[config.mk]
export PLATFORM = ihp-sg13g2
export DESIGN_NAME = tetromino_bag_queue
export DESIGN_NICKNAME = d
export VERILOG_FILES = /design/src/rtl/tetromino_bag_queue.sv
export SDC_FILE = /design/constraint.sdc
export NUM_CORES = 1
export LEC_CHECK = 0
export ABC_AREA = 1
export ABC_CLOCK_PERIOD_IN_PS = 4100
export BUFFER_PORTS_ARGS = -buffer_cell sg13g2_buf_2
export CAP_MARGIN = 0
export CORE_ASPECT_RATIO = 1.5
export CORE_MARGIN = 20
export CORE_UTILIZATION = 25
export DETAILED_ROUTE_END_ITERATION = 8
export PLACE_DENSITY = 0.48
export SLEW_MARGIN = 25
export SYNTH_ARGS = -nofsm -noshare
export SYNTH_HDL_FRONTEND = slang
export SYNTH_SLANG_ARGS = --single-unit
export TNS_END_PERCENT = 20
[constraint.sdc]
create_clock -name clk -period 4.1 [get_ports clk]
set_input_delay 0.41 -clock clk [delete_from_list [all_inputs] [get_ports clk]]
set_output_delay 0.41 -clock clk [all_outputs]
set_load 0.03 [all_outputs]
[src/rtl/tetromino_bag_queue.sv]
// tetromino_bag_queue
// Piece-sequence generator: a 32-bit Galois LFSR feeds a candidate picker,
// which pushes one piece at a time into a small circular FIFO exposing the
// current piece and a flattened preview window.
// Optional feature macro: TETROMINO_BAG_EN
//   defined   -> N-bag shuffle (used-mask with linear probe, auto refill)
//   undefined -> candidate pushed directly, repeats allowed
module tetromino_bag_queue #(
    parameter int          NUM_PIECES    = 7,
    parameter int          PIECE_W       = 3,
    parameter int          PREVIEW_DEPTH = 3,
    parameter logic [31:0] SEED          = 32'h55555555
) (
    input  logic                               clk,
    input  logic                               rst,
    input  logic                               take,
    input  logic                               reseed,
    input  logic [31:0]                        seed,
    output logic [PIECE_W-1:0]                 piece,
    output logic                               piece_valid,
    output logic [PREVIEW_DEPTH*PIECE_W-1:0]   preview,
    output logic [$clog2(PREVIEW_DEPTH+2)-1:0] fill_count
);

    localparam int unsigned Q     = PREVIEW_DEPTH + 1;
    localparam int          CNT_W = $clog2(PREVIEW_DEPTH + 2);
    localparam int          PTR_W = (Q > 1) ? $clog2(Q) : 1;

    localparam logic [31:0]        LFSR_MASK = 32'h80200003;
    localparam logic [CNT_W-1:0]   Q_CNT     = CNT_W'(Q);
    localparam logic [PTR_W-1:0]   PTR_LAST  = PTR_W'(Q - 1);
    localparam logic [PIECE_W:0]   NUM_WIDE  = (PIECE_W+1)'(NUM_PIECES);
    localparam logic [PIECE_W-1:0] NUM_NARROW = PIECE_W'(NUM_PIECES);
    localparam logic [PIECE_W-1:0] CAND_LAST = PIECE_W'(NUM_PIECES - 1);

    typedef enum logic [1:0] {
        IDLE,
        PICK,
        DEAL
    } state_t;

    state_t             state_q, state_d;
    logic [31:0]        lfsr_q, lfsr_d;
    logic [PIECE_W-1:0] cand_q, cand_d;
    logic [PIECE_W-1:0] fifo_q [Q];
    logic [PIECE_W-1:0] fifo_d [Q];
    logic [PTR_W-1:0]   rd_ptr_q, rd_ptr_d;
    logic [PTR_W-1:0]   wr_ptr_q, wr_ptr_d;
    logic [CNT_W-1:0]   count_q, count_d;
`ifdef TETROMINO_BAG_EN
    logic [NUM_PIECES-1:0] used_q, used_d;
    logic [NUM_PIECES-1:0] cand_bit;
    logic [NUM_PIECES-1:0] used_set;
`endif

    logic [PIECE_W-1:0] cand_raw;
    logic [PIECE_W-1:0] cand_new;
    logic               pop;
    logic               push;

    // Advance a FIFO pointer by an offset, wrapping at the queue depth.
    function automatic logic [PTR_W-1:0] ptr_add(input logic [PTR_W-1:0] p,
                                                 input int unsigned      off);
        int unsigned s;
        s = 32'(p) + off;
        if (s >= Q) begin
            s = s - Q;
        end
        return PTR_W'(s);
    endfunction

    // Next-state logic for the LFSR, picker FSM, bag mask and FIFO pointers;
    // reseed overrides everything and restarts from a reset-equivalent state.
    always_comb begin
        lfsr_d   = {1'b0, lfsr_q[31:1]} ^ (lfsr_q[0] ? LFSR_MASK : 32'h0);
        state_d  = state_q;
        cand_d   = cand_q;
        fifo_d   = fifo_q;
        rd_ptr_d = rd_ptr_q;
        wr_ptr_d = wr_ptr_q;
        count_d  = count_q;
`ifdef TETROMINO_BAG_EN
        used_d   = used_q;
        cand_bit = '0;
        cand_bit[cand_q] = 1'b1;
        used_set = used_q | cand_bit;
`endif

        cand_raw = lfsr_q[PIECE_W-1:0];
        cand_new = ({1'b0, cand_raw} >= NUM_WIDE) ? (cand_raw - NUM_NARROW) : cand_raw;

        pop  = take && (count_q != '0);
        push = (state_q == DEAL);

        case (state_q)
            IDLE: begin
                if ((count_q < Q_CNT) || (pop && (count_q == Q_CNT))) begin
                    state_d = PICK;
                    cand_d  = cand_new;
                end
            end
            PICK: begin
`ifdef TETROMINO_BAG_EN
                if (!used_q[cand_q]) begin
                    used_d  = (&used_set) ? '0 : used_set;
                    state_d = DEAL;
                end else begin
                    cand_d = (cand_q == CAND_LAST) ? '0 : cand_q + 1'b1;
                end
`else
                state_d = DEAL;
`endif
            end
            DEAL: begin
                state_d = IDLE;
            end
            default: begin
                state_d = IDLE;
            end
        endcase

        if (pop) begin
            rd_ptr_d = (rd_ptr_q == PTR_LAST) ? '0 : rd_ptr_q + 1'b1;
        end
        if (push) begin
            fifo_d[wr_ptr_q] = cand_q;
            wr_ptr_d = (wr_ptr_q == PTR_LAST) ? '0 : wr_ptr_q + 1'b1;
        end
        case ({push, pop})
            2'b10:   count_d = count_q + 1'b1;
            2'b01:   count_d = count_q - 1'b1;
            default: count_d = count_q;
        endcase

        if (reseed) begin
            lfsr_d   = (seed != 32'h0) ? seed : SEED;
            state_d  = IDLE;
            rd_ptr_d = '0;
            wr_ptr_d = '0;
            count_d  = '0;
`ifdef TETROMINO_BAG_EN
            used_d   = '0;
`endif
        end
    end

    // All generator and queue state, cleared asynchronously on reset.
    always_ff @(posedge clk or posedge rst) begin
        if (rst) begin
            lfsr_q   <= SEED;
            state_q  <= IDLE;
            cand_q   <= '0;
            fifo_q   <= '{default: '0};
            rd_ptr_q <= '0;
            wr_ptr_q <= '0;
            count_q  <= '0;
`ifdef TETROMINO_BAG_EN
            used_q   <= '0;
`endif
        end else begin
            lfsr_q   <= lfsr_d;
            state_q  <= state_d;
            cand_q   <= cand_d;
            fifo_q   <= fifo_d;
            rd_ptr_q <= rd_ptr_d;
            wr_ptr_q <= wr_ptr_d;
            count_q  <= count_d;
`ifdef TETROMINO_BAG_EN
            used_q   <= used_d;
`endif
        end
    end

    // Output decode from registered FIFO state; empty slots read as zero.
    always_comb begin
        fill_count  = count_q;
        piece_valid = (count_q != '0);
        piece       = piece_valid ? fifo_q[rd_ptr_q] : '0;
        preview     = '0;
        for (int k = 0; k < PREVIEW_DEPTH; k++) begin
            if (int'(count_q) > k + 1) begin
                preview[k*PIECE_W +: PIECE_W] = fifo_q[ptr_add(rd_ptr_q, 32'(k + 1))];
            end
        end
    end

endmodule

# Word level (Yosys, flattened, before mapping)
# Cells that the tools add are included.
dict set report classes {
  addsub 11
  magnitude_cmp 14
  n_eq_ne 8
  muxes 40
  n_bitwise 6
  n_reduce_logical 11
}
# cell n
set op_table {}
lappend op_table {{32-bit 2-to-1 mux} 3}
lappend op_table {{3-bit 2-to-1 mux} 15}
lappend op_table {{32-bit nonzero test} 1}
lappend op_table {{31-bit by 32-bit XOR with 32-bit output} 1}
lappend op_table {{2-bit 2-to-1 mux} 14}
lappend op_table {{3-bit greater-or-equal comparator, second input constant} 9}
lappend op_table {{3-bit binary-select mux with 2-bit select} 4}
lappend op_table {{2-bit NOT with 3-bit output} 5}
lappend op_table {{12-bit bitwise mux} 1}
lappend op_table {{2-bit == test, second input constant} 4}
lappend op_table {{2-bit by 2-bit adder with 3-bit output, second input constant} 2}
lappend op_table {{3-bit demux with 2-bit select} 1}
lappend op_table {{3-bit by 2-bit greater-than comparator with 1-bit output, second input constant} 2}
lappend op_table {{3-bit case mux with 2 select lines} 1}
lappend op_table {{3-bit nonzero test} 2}
lappend op_table {{2-bit by 1-bit subtractor with 2-bit output, second input constant} 3}
lappend op_table {{2-bit by 1-bit adder with 2-bit output, second input constant} 2}
lappend op_table {{2-bit by 1-bit == test with 1-bit output, second input constant} 2}
lappend op_table {{2-bit case mux with 2 select lines} 1}
lappend op_table {{2-bit nonzero test} 2}
lappend op_table {{2-bit by 1-bit adder with 3-bit output, second input constant} 1}
lappend op_table {{3-bit by 1-bit adder with 3-bit output, second input constant} 1}
lappend op_table {{3-bit == test, second input constant} 1}
lappend op_table {{3-bit by 1-bit greater-than comparator with 1-bit output, second input constant} 1}
lappend op_table {{other kinds (9)} 11}
dict set report word_totals {
  reg_bits 56
  in_bits 36
  wordCells 100
}

# Logic depth before layout (Yosys ltp)
# Gate-level depths: netlist (run 1).
dict set report logic_depth {
  word_depth 9
  depth_mapped 8
  mapped_depth_nobuf 8
}

# Worst setup path before layout (run 1)
# Ideal clock, no wire load.
dict set report synth_path {
  path_kind {reg-to-output}
  from {register rd_ptr_q[0]}
  to {output preview[4]}
  arrival_time_ps 925
  path_slack_ps 2765
  path_stages_with_launch 7
  n_path_buf 2
  path_cell_list {dfrbpq_1 buf_2 buf_1 nand2_1 o21ai_1 nor2_1 nor3_1}
}
dict set report synth_between {
  elab_chain_cells 9
  elab_cells_between_ends 10
  cone_classes {2 x add/sub; 1 x order compare; 6 x mux; 1 x bitwise}
}
# element line
set synth_lines {}
lappend synth_lines {{start, declared} 47} ;# logic [PTR_W-1:0] rd_ptr_q, rd_ptr_d;
lappend synth_lines {{start signal, assigned} 165} ;# rd_ptr_q <= rd_ptr_d;
lappend synth_lines {{2-bit by 2-bit adder with 3-bit output *} 65} ;# s = 32'(p) + off;
lappend synth_lines {{3-bit greater-or-equal comparator or 2-bit by 1-bit subtractor with 2-bit output (tied branches)} {66, 67}}
lappend synth_lines {{2-bit 2-to-1 mux *} 66} ;# if (s >= Q) begin
lappend synth_lines {{2-bit 2-to-1 mux *} 181} ;# if (int'(count_q) > k + 1) begin
lappend synth_lines {{2-bit NOT with 3-bit output (not written as such) *} 182} ;# preview[k*PIECE_W +: PIECE_W] = fifo_q[ptr_add(rd_ptr_q, 32'(k + 1))];
lappend synth_lines {{3-bit binary-select mux with 2-bit select *} 182}
lappend synth_lines {{3-bit 2-to-1 mux (not written as such) * (2 in a row)} 182}
lappend synth_lines {{3-bit 2-to-1 mux *} 181}
lappend synth_lines {{end, declared} 21} ;# output logic [PREVIEW_DEPTH*PIECE_W-1:0] preview,
# Mark *: on every way between the ends. The rest lies on a longest branch, timed or not. The select of a mux whose other input is x is not followed.

# Worst setup path in the final report (run 1)
dict set report layout_path {
  from {register rd_ptr_q[0]}
  to {output preview[8]}
}
# Same word-level chain as after synthesis.

==> results_dict.tcl, run 1 <==
set metrics [dict create \
    status "complete, no violations" \
    post_cts_resized 0 \
    final.setup.tns_ns 0 \
    h-tree-depth 3 \
    antenna_found_initial 0 \
    syn_area_per_cell_um2 14.9 \
    switching_share 0.248 \
    postCtsSetupBuffers 0 \
    place_ws_ns 2.65 \
    powerDensity_nw_per_um2 252 \
    ys_warn_count 1 \
    fin_crit_ns 1.62 \
    pwr-share-comb 0.207 \
    gp_congestion 0.524 \
    synth_area_um2 5130 \
    rrSetupSlack_ns 3.00 \
    diodes 0 \
    setup_viol 0 \
    cts_buffers 9 \
    grt_pass1_vias 2438 \
    layout.cells.most_common_list "nand2_1 (76), o21ai_1 (57), dfrbpq_1 (56)" \
    area_growth_pct 14.2 \
    layout_commonest_cell "nand2_1" \
    cp.required_ns 3.69 \
    cp-end-kind "primary output" \
    routed_wl_mm 10.1 \
    p_int_w 0.00111 \
    worstPathMaxFanout 8 \
    die_height_um 215 \
    drive_gt1_frac 0.169 \
    cts-root-buf "buf_8" \
    grt.total_usage 0.0425 \
    fin_util 0.295 \
    power_frac_seq 0.596 \
    drt-initial-drc-count 58 \
    hp-class "reg2reg" \
    via_per_inst 5.59 \
    nFillCells 1393 \
    final_nets 451 \
    fmax_mhz 618 \
    p_leak_nw 888 \
    dieArea_um2 33800 \
    detail-route-antenna-nets 0 \
    first_pass_iters 4 \
    die_w_um 157 \
    drv_fanout 0 \
    tightest_slew_ns 0.291 \
    grt_max_degree 9 \
    wl_per_cell_um 24.4 \
    gr-total-overflow 0 \
    max_slew_margin 0.884 \
    clkTransAtPathRegs_ns 0.03 \
    critical_path_class "reg2out" \
    route.detailed.drc 0 \
    finalCritPeriodShare 0.395 \
    min_path_cells 1 \
    rsz0062_at_grt "no" \
    cts_num_sinks 56 \
    netlist_instances 343 \
    layout_setup_ws_ns 2.48 \
    start_util 0.258 \
    hold_viol_final 0 \
    grt_first_pass_wirelength_mm 15.8 \
    clkPwrFrac 0.197 \
    syn_nets 379 \
    numPortBuffers 51 \
    finalClockSkew_ns 0.00220 \
    clockBufferDepth 2 \
    well_tap_count 0 \
    max-cap-violations 0 \
    ys_types 24 \
    slew_viol_final 0 \
    worstSetupStartpointType "flop" \
    cts_tree "done" \
    postCtsHoldBufs 0 \
    hpwl_mm 8.14 \
    arrival_ns 1.21 \
    ir_worst_vdd_v 0.00464 \
    clock_latency_ns 0.18 \
    switching_power_w 0.000366 \
    io-pin-count 52 \
    vias 2310 \
    row_count 45 \
    r2r_cells 8 \
    synth-seq-cells 56 \
    core_um2 19800 \
    synth_sequential_area_ratio 0.535 \
]
-- per-layer routing --
layer	routed length [µm]	part of all wire	vias to the layer above	track usage
Metal1	-	-	1295	-
Metal2	5670	0.56	1015	0.108
Metal3	4390	0.44	0	0.0664
Metal4	0	0	0	0
Metal5	0	0	-	0
-- worst max-delay path, cell delays in order (launching register included) --
cell      delay, ns
dfrbpq_1       0.23
buf_1          0.17
buf_1          0.18
nand2_1        0.08
o21ai_1        0.07
nand2_1        0.07
a21oi_1        0.09
buf_2          0.13
-- area by class of cell --
cell class | count | area, µm² | area share
clock buffer | 9 | 212 | 0.0363
inverter | 33 | 198 | 0.0338
multi-input combinational | 241 | 2070 | 0.354
sequential | 56 | 2740 | 0.469
timing repair buffer | 74 | 630 | 0.108
-- power by group through the flow --
stage	clock network, W	logic, W	registers (W)
final	0.000291	0.000305	0.000879
after global routing	0.000315	0.000343	0.000887
after CTS	0.000297	0.000310	0.000880
after detailed placement	0	0.000309	0.000887
after global placement	0	0.000306	0.000886
after floorplan	0	0.000212	0.000881
-- kinds of logic (layout without fill, tap and decap cells) --
| group | Yosys count | after routing | synth area share |
|---|---|---|---|
| XOR/XNOR | 4 | 4 | 0.0113 |
| flip-flops | 56 | 56 | 0.535 |
| buffers and inverters | 46 | 116 | 0.0609 |
| AO/OA/AOI/OAI | 81 | 81 | 0.144 |
| AND/OR/NAND/NOR | 156 | 156 | 0.248 |
-- registers in the layout, summed over array words and instances (netlist names) --
| name | cells |
|---|---|
| cand_q | 3 |
| fifo_q | 12 |
| rd_ptr_q | 2 |
| fill_count | 3 |
| state_q | 2 |
| wr_ptr_q | 2 |
| lfsr_q | 32 |
-- metrics by stage --
step                      cell area, µm²  cells  power, W  hold slack (ns)
after floorplan                     5130    343   0.00109            0.238
after global placement              5640    404   0.00119            0.244
after detailed placement            5640    404   0.00120            0.240
after CTS                           5850    413   0.00149            0.250
after global routing                5850    413   0.00154            0.258
final                               5850    413   0.00148            0.249
-- cell usage after synthesis, drive strengths merged --
cell | count | area [µm²]
nor2b | 2 | 18.1
nand2b | 22 | 200
nor2 | 29 | 218
nor3 | 5 | 52.6
nand4 | 1 | 10.9
buf | 13 | 114
a221oi | 1 | 14.5
nand2 | 79 | 584
and2 | 1 | 9.07
inv | 33 | 198
o21ai | 57 | 517
nand3b | 7 | 88.9
xor2 | 1 | 14.5
a21oi | 23 | 209
nand3 | 10 | 90.7
dfrbpq | 56 | 2740
xnor2 | 3 | 43.5
-- final timing paths --
path,from,to
max,rd_ptr_q[0]$_DFFE_PP0P_,preview[8]
max reg2reg,fill_count[2]$_DFFE_PP0P_,fill_count[2]$_DFFE_PP0P_
max in group asynchronous,rst,fill_count[0]$_DFFE_PP0P_
min reg2reg,lfsr_q[14]$_DFF_PP1_,lfsr_q[13]$_DFF_PP0_
min,lfsr_q[14]$_DFF_PP1_,lfsr_q[13]$_DFF_PP0_
min in group asynchronous,rst,lfsr_q[1]$_DFF_PP0_
Power figures use the tool's default switching activity.
==> inputs of run 2 (changes only) <==
- ABC_CLOCK_PERIOD_IN_PS: 4100 -> 1400
- PLACE_DENSITY: 0.48 -> 0.49
- clock period: 4.1 -> 1.4 ns (I/O delays scaled with it)
==> results_dict.tcl, run 2 (same netlist as run 1, synthesis figures left out) <==
set metrics [dict create \
    status "complete, no violations" \
    cts_num_sinks 56 \
    routed_wl_mm 10.2 \
    layout_setup_ws_ns 0.114 \
    largest_reg_flops 32 \
    area_growth_pct 15.6 \
    cp-end-kind "primary output" \
    arrival_ns 1.15 \
    p_total_w 0.00433 \
    fin_util 0.299 \
    diodes 0 \
    antenna_found_initial 0 \
    wl_per_cell_um 24.2 \
    drive_gt1_frac 0.181 \
    grt_pass1_vias 2476 \
    final.setup.tns_ns 0 \
    core_um2 19800 \
    slowest_delay_ns 0.26 \
    p_leak_nw 884 \
    nFillCells 1394 \
    io-pin-count 52 \
    well_tap_count 0 \
    grt_max_degree 9 \
    cts_buffers 9 \
    grt.total_usage 0.0423 \
    metal4_length_um 47 \
    setup_viol 0 \
    stdcell_count 421 \
    first_pass_iters 4 \
    worstSetupStartpointType "flop" \
    cpMaxStageDelayCell "dfrbpq_1" \
    via_per_inst 5.66 \
    layout_commonest_cell "nand2_1" \
    rsz0062_at_grt "no" \
    hold_viol_final 0 \
    critPathBufInv 3 \
    cp.required_ns 1.26 \
    reg.largest.list "lfsr_q x32, fifo_q x12" \
    route.detailed.drc 0 \
    critPathTopFamily "buffers and inverters" \
    gp_congestion 0.520 \
    numPortBuffers 51 \
    drt-metal2-wl_mm 5.68 \
    grt_first_pass_wirelength_mm 15.8 \
    critical_path.most_common_cell "buf_2" \
    row_count 45 \
    vias 2382 \
    place_ws_ns 0.249 \
    finalClockSkew_ns 0.00403 \
    fmax_mhz 778 \
    max_slew_margin 0.880 \
    tightest_slew_ns 0.301 \
    final_nets 459 \
    postCtsHoldBufs 0 \
    clockBufferDepth 2 \
    dieArea_um2 33800 \
    h-tree-depth 3 \
    crit_chain "buf_2, buf_2, nor2_1, a21oi_1, nand2_1, a21oi_1, buf_2" \
    layout.cells.most_common_list "nand2_1 (76), o21ai_1 (57), dfrbpq_1 (56), buf_2 (56), inv_1 (29)" \
    ir_worst_vdd_v 0.0185 \
    drt-initial-drc-count 46 \
    die_height_um 215 \
    fin_crit_ns 1.29 \
    die_w_um 157 \
    slew_viol_final 0 \
    hp-class "in2reg" \
    critical_path_class "reg2out" \
    cts-root-buf "buf_8" \
    drv_fanout 0 \
    clock_latency_ns 0.18 \
    regMostFlops "lfsr_q" \
    start_util 0.258 \
    powerDensity_nw_per_um2 731 \
    cts_tree "done" \
    max-cap-violations 0 \
    gr-total-overflow 0 \
    clkTransAtPathRegs_ns 0.03 \
    finalCritPeriodShare 0.918 \
    worstPathMaxFanout 8 \
    detail-route-antenna-nets 0 \
    dp_cells 409 \
    hpwl_mm 8.26 \
    wl_metal3_mm 4.45 \
]
==> run 2: changes by cell type in the layout (fill, tap and decap cells not counted) <==
cell | previous run | this run
buf_2 | 51 | 56
buf_4 | 0 | 1
buf_1 | 23 | 25
==> run 2: repair_timing <==
| item | in CTS | in global routing |
|---|---|---|
| endpoints found under the setup margin | 0 | 6 |
| resized for setup | 0 | 1 |
| setup buffers | 0 | 3 |
==> run 2: per-stage QoR <==
stage | hold WS (ns) | instance area [µm²]
floorplan | 0.236 | 5130
global placement | 0.244 | 5690
detailed placement | 0.242 | 5690
CTS | 0.118 | 5900
global route | 0.121 | 5930
finish | 0.132 | 5930
==> run 2: final cells by class <==
cell class              instances  area (µm²)  share of cell area
clock buffers                   9         212              0.0358
inverters                      33         198              0.0334
multi-input cells             241        2070               0.349
flip-flops and latches         56        2740               0.463
repair buffers                 82         704               0.119
==> run 2: power by group <==
part / switching [W] / internal, W / total (W)
Combinational: 0.000589 / 0.000328 / 0.000917
Clock: 0.000367 / 0.000473 / 0.000841
Sequential: 0.000107 / 0.00247 / 0.00258
==> run 2: per-layer routing <==
layer / GRT usage / up-vias / share of wire
Metal5: 0 / - / 0
Metal4: 0 / 0 / 0.0046
Metal3: 0.0666 / 14 / 0.44
Metal2: 0.107 / 1057 / 0.56
Metal1: - / 1311 / -
==> run 2: worst register-to-register path: cells and delay by family (launching register included) <==
family	cells	stage delay, ns
and+or+nand+nor	8	0.73
DFF	1	0.26
==> run 2: path summary, 6_finish.rpt <==
kind	from	end	slack, ns	cells past startpoint
worst min-delay path	seed[25]	lfsr_q[25]$_DFF_PP0_	0.13	3
worst max-delay path	rd_ptr_q[0]$_DFFE_PP0P_	preview[5]	0.11	7
max in group asynchronous	rst	lfsr_q[17]$_DFF_PP0_	0.67	4
min in group asynchronous	rst	lfsr_q[0]$_DFF_PP1_	0.31	2
worst max register to register	fill_count[2]$_DFFE_PP0P_	fill_count[2]$_DFFE_PP0P_	0.29	8
worst min register to register	lfsr_q[26]$_DFF_PP1_	lfsr_q[25]$_DFF_PP0_	0.25	1
==> inputs of run 3 (changes only) <==
- ABC_CLOCK_PERIOD_IN_PS: 1400 -> 1600
- CTS_CLUSTER_DIAMETER: unset -> 100
- PLACE_DENSITY: 0.49 -> 0.48
- clock period: 1.4 -> 1.6 ns (I/O delays scaled with it)
==> results_dict.tcl, run 3 (same netlist as run 1, synthesis figures left out) <==
set metrics [dict create \
    grt.total_usage 0.0414 \
    grt_pass1_vias 2397 \
    status "complete, no violations" \
    whs_ns 0.150 \
    final.setup.tns_ns 0 \
    clkPwrFrac 0.194 \
    io-pin-count 52 \
    reg.largest.list "lfsr_q x32, fifo_q x12" \
    wl_per_cell_um 23.7 \
    finalCritPeriodShare 0.877 \
    placed_cell_area_um2 5670 \
    critical_path_class "reg2out" \
    vias 2350 \
    grt_max_degree 9 \
    cp.required_ns 1.44 \
    largest_reg_flops 32 \
    postCtsHoldBufs 0 \
    max_slew_margin 0.890 \
    setup_viol 0 \
    switching_power_w 0.000914 \
    power_frac_seq 0.599 \
    area_growth_pct 14.8 \
    layout_commonest_cell "nand2_1" \
    routed_wl_mm 9.87 \
    well_tap_count 0 \
    final_nets 455 \
    cts_num_sinks 56 \
    finalClockSkew_ns 0.00279 \
    route.detailed.drc 0 \
    pwr-share-comb 0.207 \
    hp-class "in2reg" \
    hpwl_mm 8.12 \
    grt_first_pass_wirelength_mm 15.4 \
    core_um2 19800 \
    detail-route-antenna-nets 0 \
    p_leak_nw 891 \
    arrival_ns 1.24 \
    gr-usage-metal3 0.0637 \
    powerDensity_nw_per_um2 639 \
    cp-end-kind "primary output" \
    p_int_w 0.00285 \
    busiest_layer "Metal2" \
    die_height_um 215 \
    use_metal2 0.107 \
    switching_share 0.243 \
    drv_fanout 0 \
    fmax_mhz 713 \
    via_per_inst 5.64 \
    cts_tree "done" \
    cts_buffers 9 \
    fin_crit_ns 1.40 \
    numPortBuffers 51 \
    max-cap-violations 0 \
    gr-total-overflow 0 \
    first_pass_iters 4 \
    gp_congestion 0.520 \
    h-tree-depth 3 \
    layout.cells.most_common_list "nand2_1 (76), o21ai_1 (57), dfrbpq_1 (56)" \
    regMostFlops "lfsr_q" \
    cts-root-buf "buf_8" \
    slew_viol_final 0 \
    post_cts_resized 0 \
    worstSetupStartpointType "flop" \
    tightest_slew_ns 0.277 \
    hold_viol_final 0 \
    start_util 0.258 \
    dieArea_um2 33800 \
    clockBufferDepth 2 \
    use_metal4 0 \
    postCtsSetupBuffers 0 \
    finish.instance_area_um2 5880 \
    rsz0062_at_grt "no" \
    ir_worst_vdd_v 0.00427 \
    worstPathMaxFanout 8 \
    diodes 0 \
    drt-initial-drc-count 75 \
    drive_gt1_frac 0.170 \
    nFillCells 1366 \
    die_w_um 157 \
    antenna_found_initial 0 \
    clkTransAtPathRegs_ns 0.03 \
    clock_latency_ns 0.18 \
    row_count 45 \
]
==> run 3: cell types whose count changed in the layout (fill, tap and decap cells not counted), sizes merged <==
cell,before,now
buf,91,87
==> run 3: worst paths after layout <==
| check | startpoint | to | slack (ns) | depth (start not counted) |
|---|---|---|---|---|
| max reg2reg | fill_count[2]$_DFFE_PP0P_ | fill_count[2]$_DFFE_PP0P_ | 0.50 | 8 |
| min in group asynchronous | rst | lfsr_q[2]$_DFF_PP1_ | 0.33 | 2 |
| max | rd_ptr_q[0]$_DFFE_PP0P_ | piece[2] | 0.20 | 7 |
| min | seed[7] | lfsr_q[7]$_DFF_PP0_ | 0.15 | 3 |
| min reg2reg | lfsr_q[14]$_DFF_PP1_ | lfsr_q[13]$_DFF_PP0_ | 0.25 | 1 |
| max in group asynchronous | rst | lfsr_q[17]$_DFF_PP0_ | 0.82 | 4 |
==> run 3: final cells by class <==
cell class                      count  area, µm²  share of cell area
Clock buffer                        9        212              0.0361
Inverter                           33        198              0.0336
Timing Repair Buffer               78        660               0.112
Sequential cell                    56       2740               0.466
Multi-Input combinational cell    241       2070               0.352
==> run 3: critical path: stages (launching register included) <==
cell and delay [ns]:
dfrbpq_1 0.26, buf_1 0.18, buf_1 0.18, nor2_1 0.06, a21oi_1 0.11, nand2_1 0.07, a21oi_1 0.09, buf_2 0.13
==> run 3: power groups by stage <==
stage	registers [W]	logic, W	clock network [W]
after floorplan	0.00226	0.000544	0
after global placement	0.00227	0.000783	0
after detailed placement	0.00227	0.000789	0
after CTS	0.00226	0.000792	0.000747
after global routing	0.00227	0.000882	0.000788
final	0.00225	0.000777	0.000729
==> run 3: per-layer routing <==
metal | wire length, µm | part of all wire
Metal2 | 5530 | 0.56
Metal3 | 4270 | 0.43
Metal4 | 77 | 0.0078
Metal5 | 0 | 0
==> run 3: metrics by stage <==
step	cells	utilization	power [W]	worst slack, ns
final	417	0.297	0.00376	0.197
after global routing	417	0.297	0.00394	0.0503
after CTS	417	0.297	0.00380	0.162
after detailed placement	408	0.286	0.00306	0.372
after global placement	408	0.286	0.00305	0.373
after floorplan	343	-	0.00280	0.251
